**config.mk**
```make
export PLATFORM = ihp-sg13g2
export DESIGN_NAME = alu_cmd_sequencer
export DESIGN_NICKNAME = d
export VERILOG_FILES = /design/src/rtl/alu_seq_pkg.sv /design/src/rtl/alu_cmd_fifo.sv /design/src/rtl/alu_cmd_sequencer.sv
export SDC_FILE = /design/constraint.sdc
export NUM_CORES = 1
export LEC_CHECK = 0
export ABC_CLOCK_PERIOD_IN_PS = 1010
export BUFFER_PORTS_ARGS = -buffer_cell sg13g2_buf_2
export CAP_MARGIN = 20
export CORE_AREA = 20 20 207 210
export DETAILED_ROUTE_END_ITERATION = 6
export DIE_AREA = 0 0 227 230
export PLACE_DENSITY = 0.77
export SYNTH_ARGS = -nofsm -noshare
export SYNTH_HDL_FRONTEND = slang
export SYNTH_SLANG_ARGS = --single-unit
```
**constraint.sdc**
```tcl
create_clock -name CLK -period 1.01 [get_ports CLK]
set_input_delay 0.1515 -clock CLK [delete_from_list [all_inputs] [get_ports CLK]]
set_output_delay 0.1515 -clock CLK [all_outputs]
set_load 0.05 [all_outputs]
```
**src/rtl/alu_seq_pkg.sv**
```systemverilog
// Shared constants and types for the ALU command sequencer: default widths,
// unit-select codes (ALU_FUN[3:2]) and the sequencer FSM encoding.
package alu_seq_pkg;

  localparam int DEF_DATA_WIDTH = 16;
  localparam int DEF_FUN_WIDTH  = 4;
  localparam int DEF_CMP_WIDTH  = 4;
  localparam int DEF_FIFO_DEPTH = 4;

  localparam logic [1:0] UNIT_ARITH = 2'b00;
  localparam logic [1:0] UNIT_LOGIC = 2'b01;
  localparam logic [1:0] UNIT_CMP   = 2'b10;
  localparam logic [1:0] UNIT_SHIFT = 2'b11;

  typedef enum logic [1:0] {
    ST_IDLE    = 2'd0,
    ST_ISSUE   = 2'd1,
    ST_CAPTURE = 2'd2,
    ST_RESP    = 2'd3
  } seq_state_t;

endpackage

```
**src/rtl/alu_cmd_fifo.sv**
```systemverilog
// Small synchronous command FIFO. Head entry is visible combinationally so the
// sequencer can load it on the same edge that pops it.
module alu_cmd_fifo #(
  parameter int WIDTH = 36,
  parameter int DEPTH = 4
) (
  input  logic             i_clk,
  input  logic             i_rst,
  input  logic             i_push,
  input  logic [WIDTH-1:0] i_wdata,
  input  logic             i_pop,
  output logic [WIDTH-1:0] o_rdata,
  output logic             o_full,
  output logic             o_empty
);

  localparam int AW = (DEPTH > 1) ? $clog2(DEPTH) : 1;

  logic [WIDTH-1:0] r_mem [DEPTH];
  logic [AW-1:0]    r_wptr;
  logic [AW-1:0]    r_rptr;
  logic [AW:0]      r_count;
  logic             w_do_push;
  logic             w_do_pop;

  assign o_full    = (r_count == (AW+1)'(DEPTH));
  assign o_empty   = (r_count == '0);
  assign w_do_push = i_push && !o_full;
  assign w_do_pop  = i_pop && !o_empty;
  assign o_rdata   = r_mem[r_rptr];

  // Pointers wrap naturally because DEPTH is a power of two.
  always_ff @(posedge i_clk) begin
    if (i_rst) begin
      r_wptr  <= '0;
      r_rptr  <= '0;
      r_count <= '0;
    end else begin
      if (w_do_push) r_wptr <= r_wptr + 1'b1;
      if (w_do_pop)  r_rptr <= r_rptr + 1'b1;
      case ({w_do_push, w_do_pop})
        2'b10:   r_count <= r_count + 1'b1;
        2'b01:   r_count <= r_count - 1'b1;
        default: r_count <= r_count;
      endcase
    end
  end

  always_ff @(posedge i_clk) begin
    if (w_do_push) r_mem[r_wptr] <= i_wdata;
  end

endmodule

```
**src/rtl/alu_cmd_sequencer.sv**
```systemverilog
// Command front-end for the ALU: queues commands, issues one at a time, and
// returns the selected unit's registered result as a valid/ready response.
module alu_cmd_sequencer
  import alu_seq_pkg::*;
#(
  parameter int DATA_WIDTH = DEF_DATA_WIDTH,
  parameter int FUN_WIDTH  = DEF_FUN_WIDTH,
  parameter int CMP_WIDTH  = DEF_CMP_WIDTH,
  parameter int FIFO_DEPTH = DEF_FIFO_DEPTH
) (
  input  logic                  CLK,
  input  logic                  RST,
  input  logic                  CMD_VALID,
  output logic                  CMD_READY,
  input  logic [DATA_WIDTH-1:0] CMD_A,
  input  logic [DATA_WIDTH-1:0] CMD_B,
  input  logic [FUN_WIDTH-1:0]  CMD_FUN,
  output logic [DATA_WIDTH-1:0] ALU_A,
  output logic [DATA_WIDTH-1:0] ALU_B,
  output logic [FUN_WIDTH-1:0]  ALU_FUN,
  output logic                  ALU_RST,
  input  logic [DATA_WIDTH-1:0] ARITH_OUT,
  input  logic [DATA_WIDTH-1:0] LOGIC_OUT,
  input  logic [DATA_WIDTH-1:0] SHIFT_OUT,
  input  logic [CMP_WIDTH-1:0]  CMP_OUT,
  input  logic                  ARITH_FLAG,
  input  logic                  LOGIC_FLAG,
  input  logic                  CMP_FLAG,
  input  logic                  SHIFT_FLAG,
  input  logic                  CARRY_OUT,
  output logic                  RES_VALID,
  input  logic                  RES_READY,
  output logic [DATA_WIDTH-1:0] RES_DATA,
  output logic                  RES_CARRY,
  output logic [1:0]            RES_UNIT,
  output logic                  RES_ERR
);

  localparam int CMD_W = 2*DATA_WIDTH + FUN_WIDTH;

  seq_state_t            r_state;
  logic [DATA_WIDTH-1:0] r_alu_a;
  logic [DATA_WIDTH-1:0] r_alu_b;
  logic [FUN_WIDTH-1:0]  r_alu_fun;
  logic                  r_res_valid;
  logic [DATA_WIDTH-1:0] r_res_data;
  logic                  r_res_carry;
  logic [1:0]            r_res_unit;
  logic                  r_res_err;
  logic                  r_flush;

  logic                  w_full;
  logic                  w_empty;
  logic                  w_push;
  logic                  w_load;
  logic [CMD_W-1:0]      w_head;
  logic [1:0]            w_unit;
  logic [DATA_WIDTH-1:0] w_sel_data;
  logic                  w_sel_flag;

  assign w_push = CMD_VALID && !w_full;
  // A head entry is consumed whenever the FSM is free to start the next command.
  assign w_load = !w_empty && ((r_state == ST_IDLE) || (r_state == ST_RESP && RES_READY));

  alu_cmd_fifo #(
    .WIDTH (CMD_W),
    .DEPTH (FIFO_DEPTH)
  ) u_fifo (
    .i_clk   (CLK),
    .i_rst   (RST),
    .i_push  (w_push),
    .i_wdata ({CMD_A, CMD_B, CMD_FUN}),
    .i_pop   (w_load),
    .o_rdata (w_head),
    .o_full  (w_full),
    .o_empty (w_empty)
  );

  assign w_unit = r_alu_fun[3:2];

  always_comb begin
    w_sel_data = ARITH_OUT;
    w_sel_flag = ARITH_FLAG;
    case (w_unit)
      UNIT_LOGIC: begin
        w_sel_data = LOGIC_OUT;
        w_sel_flag = LOGIC_FLAG;
      end
      UNIT_CMP: begin
        w_sel_data = DATA_WIDTH'(CMP_OUT);
        w_sel_flag = CMP_FLAG;
      end
      UNIT_SHIFT: begin
        w_sel_data = SHIFT_OUT;
        w_sel_flag = SHIFT_FLAG;
      end
      default: ;
    endcase
  end

  always_ff @(posedge CLK) begin
    if (RST) begin
      r_state     <= ST_IDLE;
      r_alu_a     <= '0;
      r_alu_b     <= '0;
      r_alu_fun   <= '0;
      r_res_valid <= 1'b0;
      r_res_data  <= '0;
      r_res_carry <= 1'b0;
      r_res_unit  <= '0;
      r_res_err   <= 1'b0;
    end else begin
      case (r_state)
        ST_IDLE: begin
          if (w_load) begin
            {r_alu_a, r_alu_b, r_alu_fun} <= w_head;
            r_state <= ST_ISSUE;
          end
        end
        ST_ISSUE: r_state <= ST_CAPTURE;
        ST_CAPTURE: begin
          r_res_data  <= w_sel_data;
          r_res_carry <= (w_unit == UNIT_ARITH) && CARRY_OUT;
          r_res_unit  <= w_unit;
          r_res_err   <= !w_sel_flag;
          r_res_valid <= 1'b1;
          r_state     <= ST_RESP;
        end
        ST_RESP: begin
          if (RES_READY) begin
            r_res_valid <= 1'b0;
            if (w_load) begin
              {r_alu_a, r_alu_b, r_alu_fun} <= w_head;
              r_state <= ST_ISSUE;
            end else begin
              r_state <= ST_IDLE;
            end
          end
        end
        default: r_state <= ST_IDLE;
      endcase
    end
  end

  // Stretch the ALU reset one cycle past RST so unit output registers are clean.
  always_ff @(posedge CLK) begin
    r_flush <= RST;
  end

  assign ALU_RST   = RST | r_flush;
  assign CMD_READY = !w_full;
  assign ALU_A     = r_alu_a;
  assign ALU_B     = r_alu_b;
  assign ALU_FUN   = r_alu_fun;
  assign RES_VALID = r_res_valid;
  assign RES_DATA  = r_res_data;
  assign RES_CARRY = r_res_carry;
  assign RES_UNIT  = r_res_unit;
  assign RES_ERR   = r_res_err;

endmodule

```
==> impl_metrics.py, run 1 <==
metrics = {
    "power_and_ir_drop": {
        "power.share.combinational_pct": 26.4,
        "p_int_w": 0.02370,
        "swShare_pct": 23.28,
        "p_per_area_mw_per_mm2": 1316,
        "seq_power_share_pct": 51.6,
        "p_switching_w": 0.007193,
        "clkPwrFrac_pct": 22.0,
        "ir_worst_vdd_uv": 40640,
        "p_leak_nw": 895.3,
    },
    "clocking": {
        "cts_root_buf": "buf_8",
        "clk_latency_ns": 0.30,
        "hold_buffers": 0,
        "cts_buffer_depth": 3,
        "cts_made_buffers": 32,
        "cts.clk_slew.worst_paths_ns": 0.03,
        "cts_tree": "built",
        "clock_sinks": 213,
        "htree_num_levels": 2,
    },
    "global_routing": {
        "grt_remaining_overflow": 0,
        "grt_pass1_vias": 6943,
        "track_usage_pct": 8.164,
        "antenna_found_initial": 0,
        "grt_pass1_wl_um": 49260,
        "grt_max_degree": 9,
    },
    "status": {
        "status": "finished with violations",
        "violations": "setup timing",
    },
    "sta": {
        "period_minus_slack_ns": 1.105,
        "max_slew_margin_pct": 90.12,
        "hold_viol_final": 0,
        "tightestPinTransition_ns": 0.2478,
        "timing.fmax_ghz": 0.9053,
        "fin_ws_ns": -0.09466,
        "finalSetupViolCount": 144,
        "final_max_slew_viol_count": 0,
        "tns_ns": -5.765,
        "grt_setup_unrepaired": "yes",
        "finClkSkew_ns": 0.008512,
        "whs_ns": 0.03227,
        "period_share_pct": 109.4,
        "drv_fanout": 0,
    },
    "setup_path": {
        "path_max_fanout": 8,
        "arrival_ns": 1.28,
        "worstSetupEndpointType": "register",
        "critPathSlowestCell": "dfrbpq_2",
        "worstPathRequired_ns": 1.19,
        "path_cells": "nor2_2 -> a21oi_2 -> nand2_2 -> buf_1 -> or2_2 -> buf_8 -> buf_16 -> mux2_2",
        "crit_path_start_kind": "register",
        "slowest_delay_ns": 0.19,
        "critPathKind": "reg -> reg",
    },
    "die": {
        "core_mm2": 0.03458,
        "num_rows": 49,
        "chipWidth_um": 227,
        "die_area_mm2": 0.05221,
        "start_util_pct": 50.87,
        "die_h_um": 230,
        "num_tap_cells": 0,
        "io_pins": 156,
    },
    "routing": {
        "via_count": 6240,
        "drc": 0,
        "first_pass_iters": 4,
        "wire_per_inst_um": 27.83,
        "ant_nets": 0,
        "routed_via_density": 5.370,
        "wl_um": 32330,
        "first_iter_violations": 257,
    },
    "synth": {
        "post-synth-top-area-cell": "dfrbpq_1",
        "synth_ff_type": "dfrbpq_1",
        "yosysWarnings": 1,
        "syn_area_mm2": 0.01759,
        "synth_common_cells": "213 x dfrbpq_1, 150 x mux2_1, 89 x nand2_1",
        "ys_ff_latch": 213,
        "syn_area_per_cell_um2": 25.76,
        "yosysMostFrequentCell": "dfrbpq_1",
        "synth.distinct_cells": 32,
        "synthTopCellsByArea": "dfrbpq_1 59%, mux2_1 15%, mux4_1 8.9%",
        "synthCells": 683,
        "synth_top_area_share_pct": 59.31,
        "synth_seq_area_share_pct": 59.31,
    },
    "layout": {
        "syn_to_final_growth_pct": 33.39,
        "nets": 1259,
        "n_antenna_cell": 0,
        "drive_gt1_share_pct": 25.47,
    },
    "placed_design": {
        "place.gp.congestion": 0.5655,
        "port_buffers": 155,
        "post-dp-hpwl_um": 24630,
    },
    "hold_path": {
        "hold_class": "in -> reg",
    },
    "job": {
        "maxCapViolations": 0,
    },
}
[cell usage in the layout (no fill, tap or decap), types with 4 or more instances in the layout]
cell,netlist,layout
nor3_2,2,4
inv_1,5,4
buf_4,7,11
buf_16,5,44
buf_2,10,166
buf_8,11,44
mux2_2,7,7
a21oi_2,1,4
a21oi_1,48,45
xnor2_1,4,4
mux4_1,41,41
nor2_1,21,20
nand2_1,89,87
nor3_1,12,10
dfrbpq_1,213,207
mux2_1,150,150
a221oi_1,12,12
tiehi,1,213
nand3_1,7,7
dfrbpq_2,0,6
buf_1,18,53
[state kept, by name (all words and copies together), names as in the netlist, named ones only]
signal          flops
ALU_B              16
RES_DATA           16
r_flush             1
RES_ERR             1
RES_UNIT            2
u_fifo.r_wptr       2
u_fifo.r_count      3
r_state             2
ALU_A              16
ALU_FUN             4
RES_CARRY           1
u_fifo.r_mem      144
RES_VALID           1
u_fifo.r_rptr       2
[layout make-up]
type	instances	area, µm²
Inverter	5	29.03
Tie cell	213	1546
Multi-Input combinational cell	413	6365
Timing Repair Buffer	284	3672
Clock buffer	34	1412
Sequential cell	213	10450
Fill cell	1493	11120
[logic make-up (layout without fill, tap and decap cells)]
logic type	Yosys count	in the layout	share of synthesized area, %
buffers and inverters	56	323	4.754
muxes	198	198	25.14
other	1	213	0.04125
DFF	213	213	59.31
xor gates and xnor gates	5	5	0.4125
and+or+nand+nor	144	144	6.497
AOI/OAI and AO/OA	66	66	3.847
[path summary, 6_finish.rpt]
kind	endpoint	slack [ns]	cells past startpoint	from
worst max-delay path	u_fifo.r_mem[1][4]$_DFFE_PP_	-0.09	8	u_fifo.r_count[1]$_SDFFE_PP0P_
worst max register to register	u_fifo.r_mem[1][4]$_DFFE_PP_	-0.09	8	u_fifo.r_count[1]$_SDFFE_PP0P_
worst min-delay path	RES_CARRY$_SDFFE_PP0P_	0.03	3	CARRY_OUT
worst min register to register	RES_DATA[3]$_SDFFE_PP0P_	0.29	2	RES_DATA[3]$_SDFFE_PP0P_
[power by group through the flow]
stage | Clock, W | Combinational (W) | Sequential, W
2_1_floorplan | 0 | 0.00416 | 0.0169
3_3_place_gp | 0 | 0.00750 | 0.0160
3_5_place_dp | 0 | 0.00761 | 0.0160
4_1_cts | 0.00688 | 0.00796 | 0.0160
5_1_grt | 0.00718 | 0.00874 | 0.0161
6_report | 0.00680 | 0.00815 | 0.0159
[per-layer routing]
| layer | wire [µm] | vias to the layer above | global-route usage, % |
|---|---|---|---|
| Metal1 | - | 3428 | - |
| Metal4 | 325 | 0 | 0.03433 |
| Metal3 | 14030 | 47 | 12.78 |
| Metal2 | 17970 | 2765 | 20.80 |
| Metal5 | 0 | - | 0 |
[repair_timing]
| action | CTS | global route |
|---|---|---|
| gates resized for setup | 46 | 38 |
| setup endpoints to repair | 177 | 199 |
| pin swaps | 6 | 7 |
| setup buffers | 23 | 10 |
[worst max-delay path: cells and delay by family (launching register included)]
| family | cells | cell delay (ns) |
|---|---|---|
| muxes | 1 | 0.13 |
| buffers and inverters | 3 | 0.25 |
| AOI/OAI and AO/OA | 1 | 0.12 |
| and+or+nand+nor | 3 | 0.27 |
| DFF | 1 | 0.19 |
[through the flow]
step           utilization, %  total power [W]  std cells  instance area (µm²)  setup slack (ns)
2_1_floorplan               -          0.02106        895                19180          -0.04485
3_3_place_gp            61.10          0.02346       1100                21130          -0.05786
3_5_place_dp            61.10          0.02364       1100                21130           -0.1035
4_1_cts                 66.77          0.03079       1157                23090          -0.02142
5_1_grt                 67.86          0.03206       1162                23470           -0.1708
6_report                67.86          0.03089       1162                23470          -0.09466
No activity file was read; power rests on OpenSTA's default activity.
==> run 2, diff against run 1 <==
--- a/config.mk
+++ b/config.mk
@@ -8,10 +8,11 @@
 export ABC_CLOCK_PERIOD_IN_PS = 1010
 export BUFFER_PORTS_ARGS = -buffer_cell sg13g2_buf_2
 export CAP_MARGIN = 20
-export CORE_AREA = 20 20 207 210
+export CORE_AREA = 20 20 209 212
 export DETAILED_ROUTE_END_ITERATION = 6
-export DIE_AREA = 0 0 227 230
-export PLACE_DENSITY = 0.77
+export DIE_AREA = 0 0 229 232
+export PLACE_DENSITY = 0.78
 export SYNTH_ARGS = -nofsm -noshare
 export SYNTH_HDL_FRONTEND = slang
+export SYNTH_HIERARCHICAL = 1
 export SYNTH_SLANG_ARGS = --single-unit
==> impl_metrics.py, run 2 <==
metrics = {
    "sta": {
        "period_share_pct": 122.0,
        "tns_ns": -31.78,
        "timing.fmax_ghz": 0.8115,
        "max_slew_margin_pct": 91.89,
        "tightestPinTransition_ns": 0.2034,
        "period_minus_slack_ns": 1.232,
        "fin_ws_ns": -0.2223,
        "finClkSkew_ns": 0.006872,
        "final_max_slew_viol_count": 0,
        "finalSetupViolCount": 188,
        "hold_viol_final": 0,
        "drv_fanout": 0,
        "grt_setup_unrepaired": "yes",
    },
    "job": {
        "maxCapViolations": 0,
    },
    "routing": {
        "via_count": 6312,
        "wl_metal2_um": 17250,
        "routed_via_density": 5.386,
        "drc": 0,
        "wire_per_inst_um": 27.46,
        "wl_um": 32190,
        "wl_metal4_um": 327,
        "first_pass_iters": 4,
        "first_iter_violations": 255,
        "wl_metal3_um": 14610,
        "ant_nets": 0,
    },
    "clocking": {
        "hold_buffers": 0,
        "cts_tree": "built",
        "cts.clk_slew.worst_paths_ns": 0.03,
        "clk_latency_ns": 0.30,
        "cts_made_buffers": 32,
        "clock_sinks": 213,
        "htree_num_levels": 2,
        "cts_buffer_depth": 3,
        "cts_root_buf": "buf_8",
    },
    "layout": {
        "nets": 1269,
        "largest_reg_flops": 144,
        "largest-register": "u_fifo/r_mem",
        "final_common_cell": "tiehi",
        "n_antenna_cell": 0,
        "drive_gt1_share_pct": 25.51,
        "final_util_pct": 67.24,
        "syn_to_final_growth_pct": 31.12,
        "mostFrequentLayoutCells": "213 x tiehi, 209 x dfrbpq_1, 186 x mux2_1",
    },
    "synth": {
        "synthCells": 695,
        "synth.distinct_cells": 36,
        "syn_area_per_cell_um2": 26.31,
        "synthTopCellsByArea": "dfrbpq_1 57%, mux2_1 18%, mux4_1 8.5%",
        "post-synth-top-area-cell": "dfrbpq_1",
        "synth_ff_type": "dfrbpq_1",
        "synth_top_area_share_pct": 57.07,
        "synth_seq_area_share_pct": 57.07,
        "synth_common_cells": "213 x dfrbpq_1, 186 x mux2_1, 79 x nor2b_1",
        "yosysWarnings": 4,
        "yosysMostFrequentCell": "dfrbpq_1",
        "syn_area_mm2": 0.01828,
        "ys_ff_latch": 213,
    },
    "placed_design": {
        "port_buffers": 155,
        "place_ws_ns": -0.3113,
        "post-dp-hpwl_um": 24110,
        "place.gp.congestion": 0.4886,
    },
    "global_routing": {
        "grt_max_degree": 9,
        "grt_pass1_wl_um": 49010,
        "grt_remaining_overflow": 0,
        "track_usage_pct": 7.864,
        "grt_pass1_vias": 6932,
        "antenna_found_initial": 0,
    },
    "die": {
        "start_util_pct": 51.28,
        "chipWidth_um": 229,
        "die_h_um": 232,
        "core_mm2": 0.03565,
        "num_tap_cells": 0,
        "num_rows": 50,
        "die_area_mm2": 0.05313,
        "io_pins": 156,
    },
    "setup_path": {
        "path_cells": "nand2b_2 -> nor2_2 -> nor2b_2 -> o21ai_1 -> buf_4 -> buf_1 -> buf_8 -> nor2b_2 -> buf_8 -> buf_16 -> mux2_1",
        "worstSetupEndpointType": "register",
        "critPathSlowestCell": "dfrbpq_1",
        "cp_top_family": "buffers and inverters",
        "critical_path_buf_inv_count": 5,
        "path_max_fanout": 8,
        "rr_worst_depth": 11,
        "crit_path_start_kind": "register",
        "critPathKind": "reg -> reg",
        "slowest_delay_ns": 0.17,
        "arrival_ns": 1.41,
        "worstSetupPathDepth": 11,
        "worstPathRequired_ns": 1.19,
    },
    "status": {
        "status": "finished with violations",
        "violations": "setup timing",
    },
    "power_and_ir_drop": {
        "p_per_area_mw_per_mm2": 1082,
        "ir_worst_vdd_uv": 13190,
        "power_w": 0.02595,
        "p_leak_nw": 943.5,
    },
    "hold_path": {
        "hold_depth": 3,
        "hold_class": "in -> reg",
    },
}
## run 2: cell types whose count changed after synthesis, moves of 9 or more
| cell | delta |
|---|---|
| nand2_1 | -75 |
| nor3_1 | -10 |
| nor2_1 | -9 |
| a21oi_1 | -24 |
| o21ai_1 | +14 |
| a221oi_1 | -11 |
| nor2b_1 | +79 |
| a22oi_1 | +12 |
| mux2_1 | +36 |
## run 2: timing repair
action                                  CTS  global route
endpoints found under the setup margin  188           196
pin swaps                                 2             0
gates resized for setup                  38            22
setup buffers                            19             5
## run 2: worst paths after layout
check | start | endpoint | slack (ns)
worst min-delay path | CARRY_OUT | RES_CARRY$_SDFFE_PP0P_ | 0.05
worst max register to register | u_fifo/r_count[0]$_SDFFE_PP0P_ | u_fifo/r_mem[1][19]$_DFFE_PP_ | -0.22
worst max-delay path | u_fifo/r_count[0]$_SDFFE_PP0P_ | u_fifo/r_mem[1][19]$_DFFE_PP_ | -0.22
worst min register to register | RES_DATA[1]$_SDFFE_PP0P_ | RES_DATA[1]$_SDFFE_PP0P_ | 0.30
## run 2: stage by stage
| stage | instance area [µm²] | std cells | hold slack [ns] |
|---|---|---|---|
| detailed placement | 21810 | 1116 | 0.2936 |
| CTS | 23780 | 1168 | 0.02439 |
| finish | 23970 | 1172 | 0.04962 |
| global placement | 21810 | 1116 | 0.2835 |
| global route | 23970 | 1172 | 0.02519 |
| floorplan | 20120 | 906 | 0.1837 |
## run 2: cell type report
| type | instances | area [µm²] |
|---|---|---|
| clock buffers | 34 | 1412 |
| fillers | 1526 | 11680 |
| inverters | 6 | 34.47 |
| multi-input cells | 421 | 6871 |
| flip-flops and latches | 213 | 10440 |
| tie cells | 213 | 1546 |
| repair buffers | 285 | 3669 |
## run 2: where the power goes
part / internal [W] / switching [W]
logic: 0.00252 / 0.00166
clock network: 0.00444 / 0.00236
registers: 0.0142 / 0.000734
total: 0.0212 / 0.00475
## run 2: kinds of logic (layout without fill, tap and decap cells)
| kind of cell | count (synthesis) | count (layout) | share of synthesized area [%] |
|---|---|---|---|
| AOI/OAI and AO/OA | 55 | 55 | 2.905 |
| other | 2 | 213 | 0.07939 |
| DFF | 213 | 213 | 57.07 |
| buffers and inverters | 59 | 325 | 5.468 |
| and+or+nand+nor | 129 | 129 | 6.470 |
| muxes | 234 | 234 | 27.77 |
| xor gates and xnor gates | 3 | 3 | 0.2382 |
## run 2: worst register-to-register path, stage by stage, from the launching register on
cell and delay, ns:
dfrbpq_1 0.17, nand2b_2 0.09, nor2_2 0.04, nor2b_2 0.05, o21ai_1 0.05, buf_4 0.10
buf_1 0.09, buf_8 0.08, nor2b_2 0.06, buf_8 0.13, buf_16 0.10, mux2_1 0.16
## run 2: layer usage
metal	part of all wire [%]	global-route usage, %	vias to the layer above
Metal1	-	-	3464
Metal2	54	18.98	2786
Metal3	45	13.02	62
Metal4	1.0	0	0
Metal5	0	0	-
==> run 3, diff against run 2 <==
--- a/config.mk
+++ b/config.mk
@@ -8,10 +8,12 @@
 export ABC_CLOCK_PERIOD_IN_PS = 1010
 export BUFFER_PORTS_ARGS = -buffer_cell sg13g2_buf_2
 export CAP_MARGIN = 20
-export CORE_AREA = 20 20 209 212
+export CELL_PAD_IN_SITES_DETAIL_PLACEMENT = 1
+export CELL_PAD_IN_SITES_GLOBAL_PLACEMENT = 1
+export CORE_AREA = 20 20 225 228
 export DETAILED_ROUTE_END_ITERATION = 6
-export DIE_AREA = 0 0 229 232
-export PLACE_DENSITY = 0.78
+export DIE_AREA = 0 0 245 248
+export PLACE_DENSITY_LB_ADDON = 0.1
 export SYNTH_ARGS = -nofsm -noshare
 export SYNTH_HDL_FRONTEND = slang
 export SYNTH_HIERARCHICAL = 1
==> impl_metrics.py, run 3 (synthesis gave the netlist of run 2 again) <==
metrics = {
    "clocking": {
        "clock_sinks": 213,
        "hold_buffers": 0,
        "htree_num_levels": 2,
        "cts_buffer_depth": 3,
        "clk_latency_ns": 0.30,
        "cts.clk_slew.worst_paths_ns": 0.03,
        "cts_made_buffers": 32,
        "cts_tree": "built",
        "cts_root_buf": "buf_8",
    },
    "setup_path": {
        "arrival_ns": 1.42,
        "cp_top_family": "simple AND/OR/NAND/NOR gates",
        "crit_path_frequent_cell": "buf_8",
        "path_max_fanout": 6,
        "worstPathRequired_ns": 1.19,
        "critPathKind": "reg -> reg",
        "path_cells": "nand2b_2 -> nor2_2 -> nor2b_2 -> o21ai_1 -> buf_8 -> or3_2 -> buf_2 -> buf_8 -> mux2_1",
        "critPathSlowestCell": "or3_2",
        "slowest_delay_ns": 0.19,
        "critical_path_buf_inv_count": 3,
        "crit_path_start_kind": "register",
        "worstSetupEndpointType": "register",
    },
    "routing": {
        "wl_um": 33860,
        "wire_per_inst_um": 28.96,
        "ant_nets": 0,
        "drc": 0,
        "via_count": 6226,
        "first_pass_iters": 4,
        "routed_via_density": 5.326,
        "first_iter_violations": 229,
    },
    "layout": {
        "largest-register": "u_fifo/r_mem",
        "n_antenna_cell": 0,
        "fin_area_mm2": 0.02394,
        "nets": 1266,
        "nFillCells": 2403,
        "syn_to_final_growth_pct": 30.94,
        "final_util_pct": 57.36,
        "drive_gt1_share_pct": 25.75,
        "seqCellArea_mm2": 0.01044,
        "multi_input_area_mm2": 0.006875,
        "mostFrequentLayoutCells": "213 x tiehi, 208 x dfrbpq_1, 186 x mux2_1",
        "final_common_cell": "tiehi",
        "largest_reg_flops": 144,
    },
    "placed_design": {
        "port_buffers": 155,
        "place.gp.congestion": 0.6145,
        "post-dp-hpwl_um": 26010,
        "place_area_mm2": 0.02187,
    },
    "sta": {
        "fin_ws_ns": -0.2230,
        "period_share_pct": 122.1,
        "timing.fmax_ghz": 0.8110,
        "tightestPinTransition_ns": 0.1996,
        "period_minus_slack_ns": 1.233,
        "max_slew_margin_pct": 92.04,
        "hold_viol_final": 0,
        "finClkSkew_ns": 0.007991,
        "finalSetupViolCount": 187,
        "final_max_slew_viol_count": 0,
        "whs_ns": 0.04088,
        "grt_setup_unrepaired": "yes",
        "drv_fanout": 0,
    },
    "die": {
        "core_mm2": 0.04174,
        "start_util_pct": 43.81,
        "num_tap_cells": 0,
        "num_rows": 54,
        "chipWidth_um": 245,
        "io_pins": 156,
        "die_area_mm2": 0.06076,
        "die_h_um": 248,
    },
    "global_routing": {
        "grt_pass1_vias": 7144,
        "grt_pass1_wl_um": 51460,
        "track_usage_pct": 7.330,
        "grt_remaining_overflow": 0,
        "grt_max_degree": 9,
        "antenna_found_initial": 0,
    },
    "power_and_ir_drop": {
        "power_w": 0.02593,
        "ir_worst_vdd_uv": 16610,
        "p_per_area_mw_per_mm2": 1083,
        "p_leak_nw": 1217,
    },
    "hold_path": {
        "hold_class": "in -> reg",
    },
    "status": {
        "violations": "setup timing",
        "status": "finished with violations",
    },
    "job": {
        "maxCapViolations": 0,
    },
}
==> run 3: cell count changes in the layout (fill, tap and decap cells not counted) <==
cell      change
buf_1         -3
nor2b_1       -1
buf_4         -7
nor2b_2       +1
buf_2         +7
buf_8         -1
buf_16        +1
dfrbpq_1      -1
dfrbpq_2      +1
==> run 3: layer usage <==
metal | vias to the layer above | routed length, µm | global-route usage (%)
Metal1 | 3456 | - | -
Metal2 | 2762 | 17550 | 17.01
Metal3 | 8 | 16250 | 12.74
Metal4 | 0 | 54 | 0
Metal5 | - | 0 | 0
==> run 3: path summary, 6_finish.rpt <==
kind | cells after the start | startpoint | end | slack, ns
min reg2reg | 2 | RES_DATA[0]$_SDFFE_PP0P_ | RES_DATA[0]$_SDFFE_PP0P_ | 0.30
max reg2reg | 9 | u_fifo/r_count[0]$_SDFFE_PP0P_ | u_fifo/r_mem[3][13]$_DFFE_PP_ | -0.22
min | 3 | CARRY_OUT | RES_CARRY$_SDFFE_PP0P_ | 0.04
max | 9 | u_fifo/r_count[0]$_SDFFE_PP0P_ | u_fifo/r_mem[3][13]$_DFFE_PP_ | -0.22
==> run 3: worst min-delay path, stage by stage <==
cell and delay [ns]:
buf_2 0.06, nand3_1 0.03, a21oi_1 0.05
==> run 3: timing repair <==
item | in CTS | in global routing
pin swaps | 5 | 2
endpoints found under the hold margin | 0 | 0
endpoints found under the setup margin | 193 | 204
gates resized for setup | 41 | 21
setup buffers | 17 | 5
cloned | 0 | 0
==> run 3: power breakdown <==
part	internal, W	switching [W]
Combinational	0.00249	0.00165
Sequential	0.0142	0.000700
Clock	0.00444	0.00242
==> run 3: final cells by class <==
| cell class | instances | share of cell area [%] |
|---|---|---|
| clock buffers | 34 | 5.896 |
| flip-flops and latches | 213 | 43.62 |
| repair buffers | 282 | 15.16 |
| multi-input cells | 421 | 28.72 |
| inverters | 6 | 0.1440 |
| tie cells | 213 | 6.457 |
==> run 3: stage by stage <==
stage | std cells | setup WS (ns) | setup TNS (ns)
2_1_floorplan | 906 | -0.1976 | -21.48
3_3_place_gp | 1124 | -0.2019 | -26.48
6_report | 1169 | -0.2230 | -28.43
3_5_place_dp | 1124 | -0.2337 | -30.23
5_1_grt | 1169 | -0.3070 | -44.28
4_1_cts | 1167 | -0.2523 | -33.01
